==> src/rtl/plic_arbiter.sv <==
// PLIC interrupt core: per-source gateways with pending/claimed tracking, priority
// arbitration with a registered winner, external interrupt request and claim/complete service.
module plic_arbiter #(
  parameter int IRQ_NUM    = 21,
  parameter int PRIO_WIDTH = 4,
  parameter int ID_WIDTH   = 5
) (
  input  logic                         clk_i,
  input  logic                         rst_n_i,
  input  logic [IRQ_NUM-1:0]           irq_i,
  input  logic [IRQ_NUM-1:0]           edge_i,
  input  logic [IRQ_NUM-1:0]           ie_i,
  input  logic [IRQ_NUM*PRIO_WIDTH-1:0] prio_i,
  input  logic [PRIO_WIDTH-1:0]        thold_i,
  input  logic                         claim_i,
  output logic [ID_WIDTH-1:0]          claim_id_o,
  input  logic                         complete_i,
  input  logic [ID_WIDTH-1:0]          complete_id_i,
  output logic [IRQ_NUM-1:0]           ip_o,
  output logic                         ext_irq_o
);

  typedef enum logic [1:0] {
    S_IDLE    = 2'd0,
    S_PENDING = 2'd1,
    S_CLAIMED = 2'd2
  } src_state_e;

  // Source 0 is reserved: masking it here keeps it permanently idle.
  localparam logic [IRQ_NUM-1:0] SRC_MASK = ~IRQ_NUM'(1);

  src_state_e state_q [IRQ_NUM];
  src_state_e state_d [IRQ_NUM];
  logic [IRQ_NUM-1:0] missed_q, missed_d;
  logic [IRQ_NUM-1:0] irq_q;

  logic [IRQ_NUM-1:0] rise;
  logic [IRQ_NUM-1:0] edge_hit;
  logic [IRQ_NUM-1:0] trig;
  logic [IRQ_NUM-1:0] eligible;

  logic [ID_WIDTH-1:0]   best_id;
  logic [PRIO_WIDTH-1:0] best_prio;
  logic [ID_WIDTH-1:0]   win_id;
  logic [PRIO_WIDTH-1:0] win_prio;

  assign rise     = irq_i & ~irq_q & SRC_MASK;
  assign edge_hit = rise & edge_i;
  assign trig     = edge_hit | (irq_i & ~edge_i & SRC_MASK);
  assign eligible = ip_o & ie_i;

  // NOTE: sequential state uses non-blocking assignments so every register samples
  // pre-edge values; blocking here would create order-dependent races between blocks.
  // NOTE: the per-source state array is small control state, so it is reset like
  // any flop; it is not a RAM and must come up IDLE.
  always_ff @(posedge clk_i or negedge rst_n_i) begin
    if (!rst_n_i) begin
      for (int n = 0; n < IRQ_NUM; n++) state_q[n] <= S_IDLE;
      missed_q <= '0;
      irq_q    <= '0;
    end else begin
      for (int n = 0; n < IRQ_NUM; n++) state_q[n] <= state_d[n];
      missed_q <= missed_d;
      irq_q    <= irq_i;
    end
  end

  // NOTE: every output of a combinational block is given a default first so no
  // path through the case/if tree leaves a variable unassigned (which infers a latch).
  always_comb begin
    missed_d = missed_q;
    for (int n = 0; n < IRQ_NUM; n++) begin
      state_d[n] = state_q[n];
      unique case (state_q[n])
        S_IDLE: begin
          if (trig[n]) state_d[n] = S_PENDING;
        end
        S_PENDING: begin
          if (claim_id_o == ID_WIDTH'(n)) state_d[n] = S_CLAIMED;
          if (edge_hit[n]) missed_d[n] = 1'b1;
        end
        S_CLAIMED: begin
          if (complete_i && complete_id_i == ID_WIDTH'(n)) begin
            // A remembered (or simultaneous) edge re-pends straight away.
            state_d[n]  = (missed_q[n] || edge_hit[n]) ? S_PENDING : S_IDLE;
            missed_d[n] = 1'b0;
          end else if (edge_hit[n]) begin
            missed_d[n] = 1'b1;
          end
        end
        default: state_d[n] = S_IDLE;
      endcase
    end
  end

  always_comb begin
    ip_o = '0;
    for (int n = 0; n < IRQ_NUM; n++) ip_o[n] = (state_q[n] == S_PENDING);
    claim_id_o = (claim_i && win_prio > thold_i) ? win_id : '0;
  end

  // Strict greater-than while scanning upward makes ties resolve to the lowest ID;
  // starting from prio 0 excludes zero-priority sources.
  always_comb begin
    best_id   = '0;
    best_prio = '0;
    for (int n = 0; n < IRQ_NUM; n++) begin
      if (eligible[n] && prio_i[n*PRIO_WIDTH +: PRIO_WIDTH] > best_prio) begin
        best_id   = ID_WIDTH'(n);
        best_prio = prio_i[n*PRIO_WIDTH +: PRIO_WIDTH];
      end
    end
  end

  // The cycle after a claim is a bubble: the claimed source's pending bit is only
  // now clearing, so the stale winner must not be offered again.
  always_ff @(posedge clk_i or negedge rst_n_i) begin
    if (!rst_n_i) begin
      win_id    <= '0;
      win_prio  <= '0;
      ext_irq_o <= 1'b0;
    end else if (claim_i) begin
      win_id    <= '0;
      win_prio  <= '0;
      ext_irq_o <= 1'b0;
    end else begin
      win_id    <= best_id;
      win_prio  <= best_prio;
      ext_irq_o <= (best_prio > thold_i);
    end
  end

endmodule
==> config.mk <==
export PLATFORM = asap7
export DESIGN_NAME = plic_arbiter
export DESIGN_NICKNAME = d
export VERILOG_FILES = /design/src/rtl/plic_arbiter.sv
export SDC_FILE = /design/constraint.sdc
export NUM_CORES = 1
export LEC_CHECK = 0
export ABC_AREA = 1
export ABC_CLOCK_PERIOD_IN_PS = 3700
export BUFFER_PORTS_ARGS = -buffer_cell BUFx2_ASAP7_75t_R
export CORE_MARGIN = 1
export CORE_UTILIZATION = 40
export CORNER = TC
export CTS_CLUSTER_SIZE = 16
export DETAILED_ROUTE_END_ITERATION = 8
export GPL_TIMING_DRIVEN = 0
export SLEW_MARGIN = 0
export SYNTH_ARGS = -nofsm -noshare
export SYNTH_HDL_FRONTEND = slang
export SYNTH_SLANG_ARGS = --single-unit
==> constraint.sdc <==
# times in ps, capacitances in fF
create_clock -name clk_i -period 3700 [get_ports clk_i]
set_clock_uncertainty 5 [all_clocks]
set_input_delay 740 -clock clk_i [delete_from_list [all_inputs] [get_ports clk_i]]
set_output_delay 740 -clock clk_i [all_outputs]
set_load 3 [all_outputs]
Word level (Yosys, flattened, before mapping) --
Index checks and enable logic that the tools add are counted.
Storage, ports and cells: flip-flop bits (word level) 94, output and inout port bits 27, logic and storage cells 563
Operators by class: $lt $le $gt $ge 23, equality and inequality tests 145, mux-type cells 213, bitwise gates (word level) 7, reductions and logical operators 129
Operator list (number):
- $mux 2 | 65
- $pmux 2 s3 | 21
- $mux 5 | 19
- $gt 4x4->1 | 22
- $mux 4 | 22
- $and 21x21->21 | 4
- $ne 2x2->1 const B | 42
- $eq 5x4->1 const B | 16
- $mux 1 | 65
- $reduce_and 3->1 | 21
- $eq 5x5->1 const B | 10
- $logic_and 1x1->1 | 43
- $eq 2x1->1 const B | 21
- $eq 2x2->1 const B | 21
- $logic_not 2->1 | 21
- $ne 2x1->1 const B | 21
- $not 21->21 | 2
- $pmux 1 s2 | 21
- $reduce_bool 2->1 | 21
- $eq 5x3->1 const B | 8
- $logic_or 1x1->1 | 21
- $or 21x21->21 | 1
- $eq 5x2->1 const B | 4
- $eq 5x1->1 const B | 2
- 2 further kinds | 3

Depth between registers and ports, before layout --
Gate-level depths: netlist (run 1).
depth in word-level cells 66, depth in mapped cells 116, depth with buffers taken out 105

Worst setup path before layout (run 1) --
OpenSTA, ideal clock, no wires.
path type in2reg, start in ie_i[0], end reg ext_irq_o, arrival time 3003.3 ps, data required time 3670.8 ps, path slack 667.4 ps, stages 107, buffers on the path 12, cells stage by stage NAND3x2 -> NOR2x2 -> NAND2x1 -> NAND2x1 -> OAI21x1 -> BUFx6f -> NAND3x1 -> AOI21x1 -> NOR2x1 -> OAI21x1 -> BUFx6f -> AOI21x1 -> NAND2x1 -> INVx1 -> AOI21x1 -> OAI21x1 -> BUFx6f -> AOI21x1 -> [71 not listed] -> NAND2x1 -> OAI21x1 -> NAND2x1 -> AOI21x1 -> INVx2 -> NAND3x1 -> OAI21x1 -> AOI21x1 -> INVx1 -> NAND2x1 -> OA21x2 -> BUFx3 -> INVx2 -> OAI21x1 -> AOI21x1 -> NOR2x1 -> NAND2x1 -> AOI21x1
Between the ends: word-level cells in the longest chain between the ends 65
Ends and longest elaborated chain:
- start, declared | line 12 | input logic [IRQ_NUM-1:0] ie_i,
- $and 21x21->21 (*) | line 50 | assign eligible = ip_o & ie_i;
- $logic_and 1x1->1 (*) | line 108 | if (eligible[n] && prio_i[n*PRIO_WIDTH +: PRIO_WIDTH] > best_prio) begin
- $mux 4 (*) | line 108
- $gt 4x4->1 | line 108
- $logic_and 1x1->1 | line 108
- $mux 4 (*) | line 108
- $gt 4x4->1 | line 108
- $logic_and 1x1->1 | line 108
- [49 not listed]
- $gt 4x4->1 | line 108
- $logic_and 1x1->1 | line 108
- $mux 4 (*) | line 108
- $gt 4x4->1 | line 108
- $logic_and 1x1->1 | line 108
- $mux 4 (*) | line 108
- $gt 4x4->1 (*) | line 129 | ext_irq_o <= (best_prio > thold_i);
- $mux 1 (*) | line 122 | end else if (claim_i) begin
- end signal, assigned | line 129
- end, declared | line 20 | output logic ext_irq_o
Every way passes the cells marked *; elsewhere a longest branch is shown, timed or not. A chain may end at the register's enable or synchronous reset.

Worst setup path in the final report (run 1) --
Same ends and word-level chain as after synthesis.

==> flow_metrics.env, run 1 <==
export IMPL_dieWidth_um=24.4
export IMPL_fin_crit_sh=0.871
export IMPL_boundaryPins=187
export IMPL_grt_pass1_vias=14875
export IMPL_wl_m4_um=336
export IMPL_ant_nets=0
export IMPL_detail_route_wirelength_m2_um=1760
export IMPL_fp_row_count=82
export IMPL_synth_warnings=1
export IMPL_grt_pass1_wl_um=7240
export IMPL_r2r_cells=108
export IMPL_viasPerCell=7.05
export IMPL_initial_utilization=0.405
export IMPL_clock_sinks=92
export IMPL_cap_violations=0
export IMPL_setup_tns_final_ps=0
export IMPL_drc=0
export IMPL_drt_iter0_drc=250
export IMPL_setup_viol=0
export IMPL_endpoint_kind="flip-flop"
export IMPL_multiInputGateArea_um2=140
export IMPL_post_cts_resized=0
export IMPL_syn_to_final_growth_pct=11.8
export IMPL_crit_buf_inv=21
export IMPL_ys_ff_latch=92
export IMPL_cp_endpoint="ext_irq_o"
export IMPL_place_hpwl_um=3890
export IMPL_netlist_area_um2=200
export IMPL_post_cts_setup_buffers=0
export IMPL_synth_seq_area_share=0.174
export IMPL_seq_area_um2=34.9
export IMPL_gr_total_overflow=0
export IMPL_finalMaxSlewViolations=0
export IMPL_first_pass_iters=4
export IMPL_syn_inst=1776
export IMPL_report_final_hold_viol_count=0
export IMPL_routabilityCongestion=0.589
export IMPL_worst_slew_pin_transition_ps=112
export IMPL_yosysTopAreaCellShare=0.174
export IMPL_cp_max_fo=10
export IMPL_wl_per_cell_um=2.03
export IMPL_max_clock_path_buffers=2
export IMPL_critPathMaxStageDelay_ps=54
export IMPL_fp_coreArea_um2=495
export IMPL_die_h_um=24.4
export IMPL_r2r_start="state_q[40]"
export IMPL_n_antenna_cell=0
export IMPL_crit_family="compound AO/OA/AOI/OAI gates"
export IMPL_critPathLaunch="ie_i[0]"
export IMPL_cp_arrival_ps=3254
export IMPL_cts_root_buffer="BUFx8"
export IMPL_layout_drive_gt1_share=0.192
export IMPL_insertion_delay_ps=58
export IMPL_yosysTopAreaCell="DFFASRHQNx1"
export IMPL_fillCellCount=2673
export IMPL_hp_class="flip-flop to flip-flop"
export IMPL_startpoint_type="input port"
export IMPL_routed_wirelength_um=4480
export IMPL_cpMostUsedCell="OAI21x1"
export IMPL_cts_made_buffers=9
export IMPL_htree_levels=3
export IMPL_port_buffers=162
export IMPL_grt_max_degree=33
export IMPL_cp_depth=108
export IMPL_critPathSlowestCell="OAI21x1"
export IMPL_synth_avg_cell_area_um2=0.113
export IMPL_max_freq_ghz=0.310
export IMPL_grtUsageTotal=0.0931
export IMPL_rrSetupSlack_ps=1085
export IMPL_period_needed_ps=3221
export IMPL_status="finished, final reports clean"
export IMPL_slew_headroom=0.650
export IMPL_cts_tree="built"
export IMPL_cp_required_ps=3733
export IMPL_rsz0062_at_grt="false"
export IMPL_hold_buffers=0
export IMPL_m3_wirelength_um=2220
export IMPL_fin_nets=2202
export IMPL_clkSlewWorstSetupHoldPaths_ps=18
export IMPL_crit_type="input port to flip-flop"
export IMPL_regToRegEndpoint="ext_irq_o"
export IMPL_yosys_top_cells_area="DFFASRHQNx1, AOI21x1, OAI21x1"
export IMPL_die_area_um2=595
export IMPL_vias=15584
export IMPL_yosysUniqueCellTypes=46
## flip-flops by register name (all words and copies together), names as in the netlist
signal and flops:
state_q 42, irq_q 20, missed_q 20, win_id 5, win_prio 4, ext_irq_o 1
## cell type report
type	instances	area share
clock inverters	5	0.00176
repair buffers	164	0.0556
inverters	333	0.0677
clock buffers	11	0.00885
multi-input cells	1252	0.624
tie cells	92	0.0180
flip-flops and latches	92	0.156
well taps	164	0.0213
plain buffers	98	0.0472
## layer usage
| metal | share of wire | vias to the layer above | track usage |
|---|---|---|---|
| M1 | - | 6307 | - |
| M3 | 0.49 | 608 | 0.192 |
| M4 | 0.075 | 118 | 0.0255 |
| M6 | 0 | 0 | 0 |
| M5 | 0.037 | 2 | 0.0211 |
| M7 | 0 | - | 0 |
| M2 | 0.39 | 8549 | 0.214 |
## worst min-delay path by stage
stage	from	end	slack (ps)	cells after the start
finish	missed_q[6]	missed_q[6]	56	1
detailed placement	missed_q[6]	missed_q[6]	56	1
global route	missed_q[6]	missed_q[6]	58	1
CTS	missed_q[6]	missed_q[6]	56	1
floorplan	missed_q[6]	missed_q[6]	54	1
global placement	missed_q[6]	missed_q[6]	55	1
## cells in the final DEF, fill, tap and decap left out, types with 31 or more instances in the layout
master and instances:
OAI21x1 224, OA21x2 33, AO32x1 31, AOI21x1 231
NAND3x1 98, NOR3x1 88, DFFASRHQNx1 92, INVx1 315
BUFx2 208, AND2x2 41, TIEHIx1 92, NOR2x1 142
NAND2x1 185, AO21x1 65, AND3x1 67
## synth_stat cells (all sizes together)
| cell type | number |
|---|---|
| AND2 | 41 |
| AND3 | 67 |
| AND5 | 1 |
| AO21 | 65 |
| AO22 | 2 |
| AO221 | 2 |
| AO32 | 31 |
| AOI21 | 231 |
| AOI211 | 4 |
| AOI22 | 3 |
| AOI221 | 1 |
| BUF | 98 |
| DFFASRHQN | 92 |
| INV | 333 |
| NAND2 | 188 |
| NAND3 | 99 |
| NOR2 | 146 |
| NOR3 | 88 |
| OA21 | 33 |
| OA211 | 11 |
| OA22 | 2 |
| OAI21 | 224 |
| OAI22 | 1 |
| OR2 | 2 |
| OR3 | 8 |
| OR5 | 1 |
| TIEHI | 1 |
| XOR2 | 1 |
## worst reg2reg max path: cells and delay by family, from the launching register on
kind | cells | stage delay (ps)
AND/OR/NAND/NOR | 38 | 807
AO/OA/AOI/OAI | 49 | 1192
flip-flops | 1 | 82
buffers and inverters | 21 | 511
## metrics by stage
step                instances  setup slack (ps)  instance area (µm²)  hold slack, ps  utilization
finish                   2211               479                  224            56.4        0.453
global route             2211               351                  224            57.6        0.453
CTS                      2211               491                  224            56.4        0.453
detailed placement       2195               431                  222            56.4        0.448
global placement         2193               441                  221            55.5        0.447
floorplan                1867               667                  204            53.6            -
## cells by family after synthesis
logic type | synth area share
xor+xnor | 0.000800
buf+inv | 0.128
simple gates | 0.351
other cells | 0.000218
compound gates | 0.346
flops | 0.174
Power of run 1 is left out: the tool's default activity adds up to more than one toggle a clock period on the data nets, which glitch-free logic cannot reach.
==> inputs of run 2 (changes only) <==
Settings changed: ABC_AREA 1 to unset.
==> flow_metrics.env, run 2 <==
export IMPL_boundaryPins=187
export IMPL_critPathSlowestCell="OR4x2"
export IMPL_status="finished, final reports clean"
export IMPL_insertion_delay_ps=69
export IMPL_cts_made_buffers=9
export IMPL_cap_violations=0
export IMPL_fp_row_count=70
export IMPL_grt_pass1_wl_um=5550
export IMPL_fillCellCount=2082
export IMPL_cp_max_fo=10
export IMPL_cp_required_ps=3745
export IMPL_ant_nets=0
export IMPL_hold_buffers=0
export IMPL_netlist_area_um2=145
export IMPL_syn_inst=1234
export IMPL_routabilityCongestion=0.569
export IMPL_setup_tns_final_ps=0
export IMPL_fp_coreArea_um2=359
export IMPL_yosys_top_cells_area="DFFASRHQNx1, OA21x2, AO21x1"
export IMPL_post_cts_resized=0
export IMPL_critPathMaxStageDelay_ps=58
export IMPL_power_density_nw_per_um2=1740
export IMPL_grt_pass1_vias=11415
export IMPL_p_leak_nw=128
export IMPL_place_hpwl_um=3000
export IMPL_fin_nets=1678
export IMPL_cts_root_buffer="BUFx4"
export IMPL_yosysTopAreaCellShare=0.240
export IMPL_dp_slack_ps=609
export IMPL_fin_crit_sh=0.820
export IMPL_port_buffers=180
export IMPL_final_cell_mix="BUFx2, INVx1, AO21x1, AND3x1, OA21x2"
export IMPL_reg_top3="state_q (42), irq_q (20), missed_q (20)"
export IMPL_power_mw=0.294
export IMPL_dieWidth_um=21.0
export IMPL_endpoint_kind="flip-flop"
export IMPL_yosysTopAreaCell="DFFASRHQNx1"
export IMPL_first_pass_iters=4
export IMPL_clock_sinks=92
export IMPL_finalMaxSlewViolations=0
export IMPL_stdcell_count=1663
export IMPL_peakVddDrop_v=0.000542
export IMPL_cts_tree="built"
export IMPL_synth_ff_type="DFFASRHQNx1"
export IMPL_layout_drive_gt1_share=0.389
export IMPL_syn_to_final_growth_pct=16.4
export IMPL_die_h_um=21.0
export IMPL_drc=0
export IMPL_setup_viol=0
export IMPL_async_reset_ff_frac=1.00
export IMPL_max_freq_ghz=0.329
export IMPL_final_common_cell="BUFx2"
export IMPL_viasPerCell=7.50
export IMPL_utilization=0.470
export IMPL_n_antenna_cell=0
export IMPL_die_area_um2=443
export IMPL_worst_slew_pin_transition_ps=97.3
export IMPL_grtUsageTotal=0.0969
export IMPL_max_clock_path_buffers=2
export IMPL_clkSlewWorstSetupHoldPaths_ps=32
export IMPL_drt_iter0_drc=240
export IMPL_dp_cells=1647
export IMPL_yosysUniqueCellTypes=45
export IMPL_grt_max_degree=41
export IMPL_rsz0062_at_grt="false"
export IMPL_startpoint_type="input port"
export IMPL_largest_reg_flops=42
export IMPL_synth_warnings=1
export IMPL_report_final_hold_viol_count=0
export IMPL_routed_wirelength_um=3590
export IMPL_gr_total_overflow=0
export IMPL_largest_register="state_q"
export IMPL_hp_class="flip-flop to flip-flop"
export IMPL_htree_levels=3
export IMPL_wl_per_cell_um=2.16
export IMPL_vias=12475
export IMPL_initial_utilization=0.404
export IMPL_ys_ff_latch=92
export IMPL_setup_slack_ps=664
export IMPL_ys_top_cells_by_count="INVx1, AO21x1, AND3x1"
export IMPL_post_cts_setup_buffers=0
export IMPL_period_needed_ps=3036
export IMPL_crit_type="input port to flip-flop"
export IMPL_synth_avg_cell_area_um2=0.118
export IMPL_synth_seq_area_share=0.240
export IMPL_cp_arrival_ps=3081
export IMPL_slew_headroom=0.696
export IMPL_synth_most_common_cell="INVx1"
[run 2: metrics by stage]
step	hold slack, ps	cell area (µm²)
3_3_place_gp	54.9	166
6_report	54.7	169
2_1_floorplan	52.7	149
3_5_place_dp	55.7	167
5_1_grt	56.8	169
4_1_cts	54.8	169
[run 2: layout make-up]
cell class | instances | area (µm²) | area share
buffer | 48 | 4.02 | 0.0238
clock buffer | 10 | 0.991 | 0.00587
clock inverter | 6 | 0.787 | 0.00467
inverter | 172 | 7.52 | 0.0446
multi-input combinational | 921 | 98.6 | 0.584
sequential | 92 | 34.9 | 0.207
tap | 140 | 4.08 | 0.0242
tie | 92 | 4.02 | 0.0238
timing repair buffer | 182 | 13.9 | 0.0823
[run 2: where the power goes]
part	leakage, nW	switching [mW]	internal, mW
clock network	1.85	0.0112	0.00561
registers	16.2	0.00543	0.0338
logic	110	0.121	0.116
[run 2: logic make-up after synthesis]
logic type      after synthesis  share of synthesized area
compound gates              448                      0.374
flops                        92                      0.240
buf+inv                     220                     0.0796
fa+ha+maj                     7                    0.00633
xor+xnor                     11                     0.0122
simple gates                455                      0.287
other cells                   1                   0.000302
[run 2: worst max-delay path, delay by kind of cell]
| kind | cells | cell delay [ps] |
|---|---|---|
| simple gates | 14 | 490 |
| compound gates | 48 | 1610 |
| buf+inv | 9 | 217 |
[run 2: final timing paths]
path                              start           end  slack (ps)  cells past startpoint
min in group asynchronous       rst_n_i     irq_q[20]         664                      1
max in group asynchronous       rst_n_i   state_q[20]        2945                      2
min reg2reg                missed_q[15]  missed_q[15]          55                      1
max                             ie_i[0]     ext_irq_o         664                     71
min                        missed_q[15]  missed_q[15]          55                      1
max reg2reg                 state_q[41]     ext_irq_o        1272                     70
[run 2: per-layer routing]
| layer | up-vias | global-route usage | wire length [µm] |
|---|---|---|---|
| M2 | 6818 | 0.234 | 1460 |
| M7 | - | 0 | 0 |
| M1 | 4913 | - | - |
| M5 | 2 | 0.0160 | 84 |
| M6 | 0 | 0 | 0 |
| M4 | 103 | 0.0244 | 326 |
| M3 | 639 | 0.196 | 1720 |
Power figures use the tool's default switching activity.
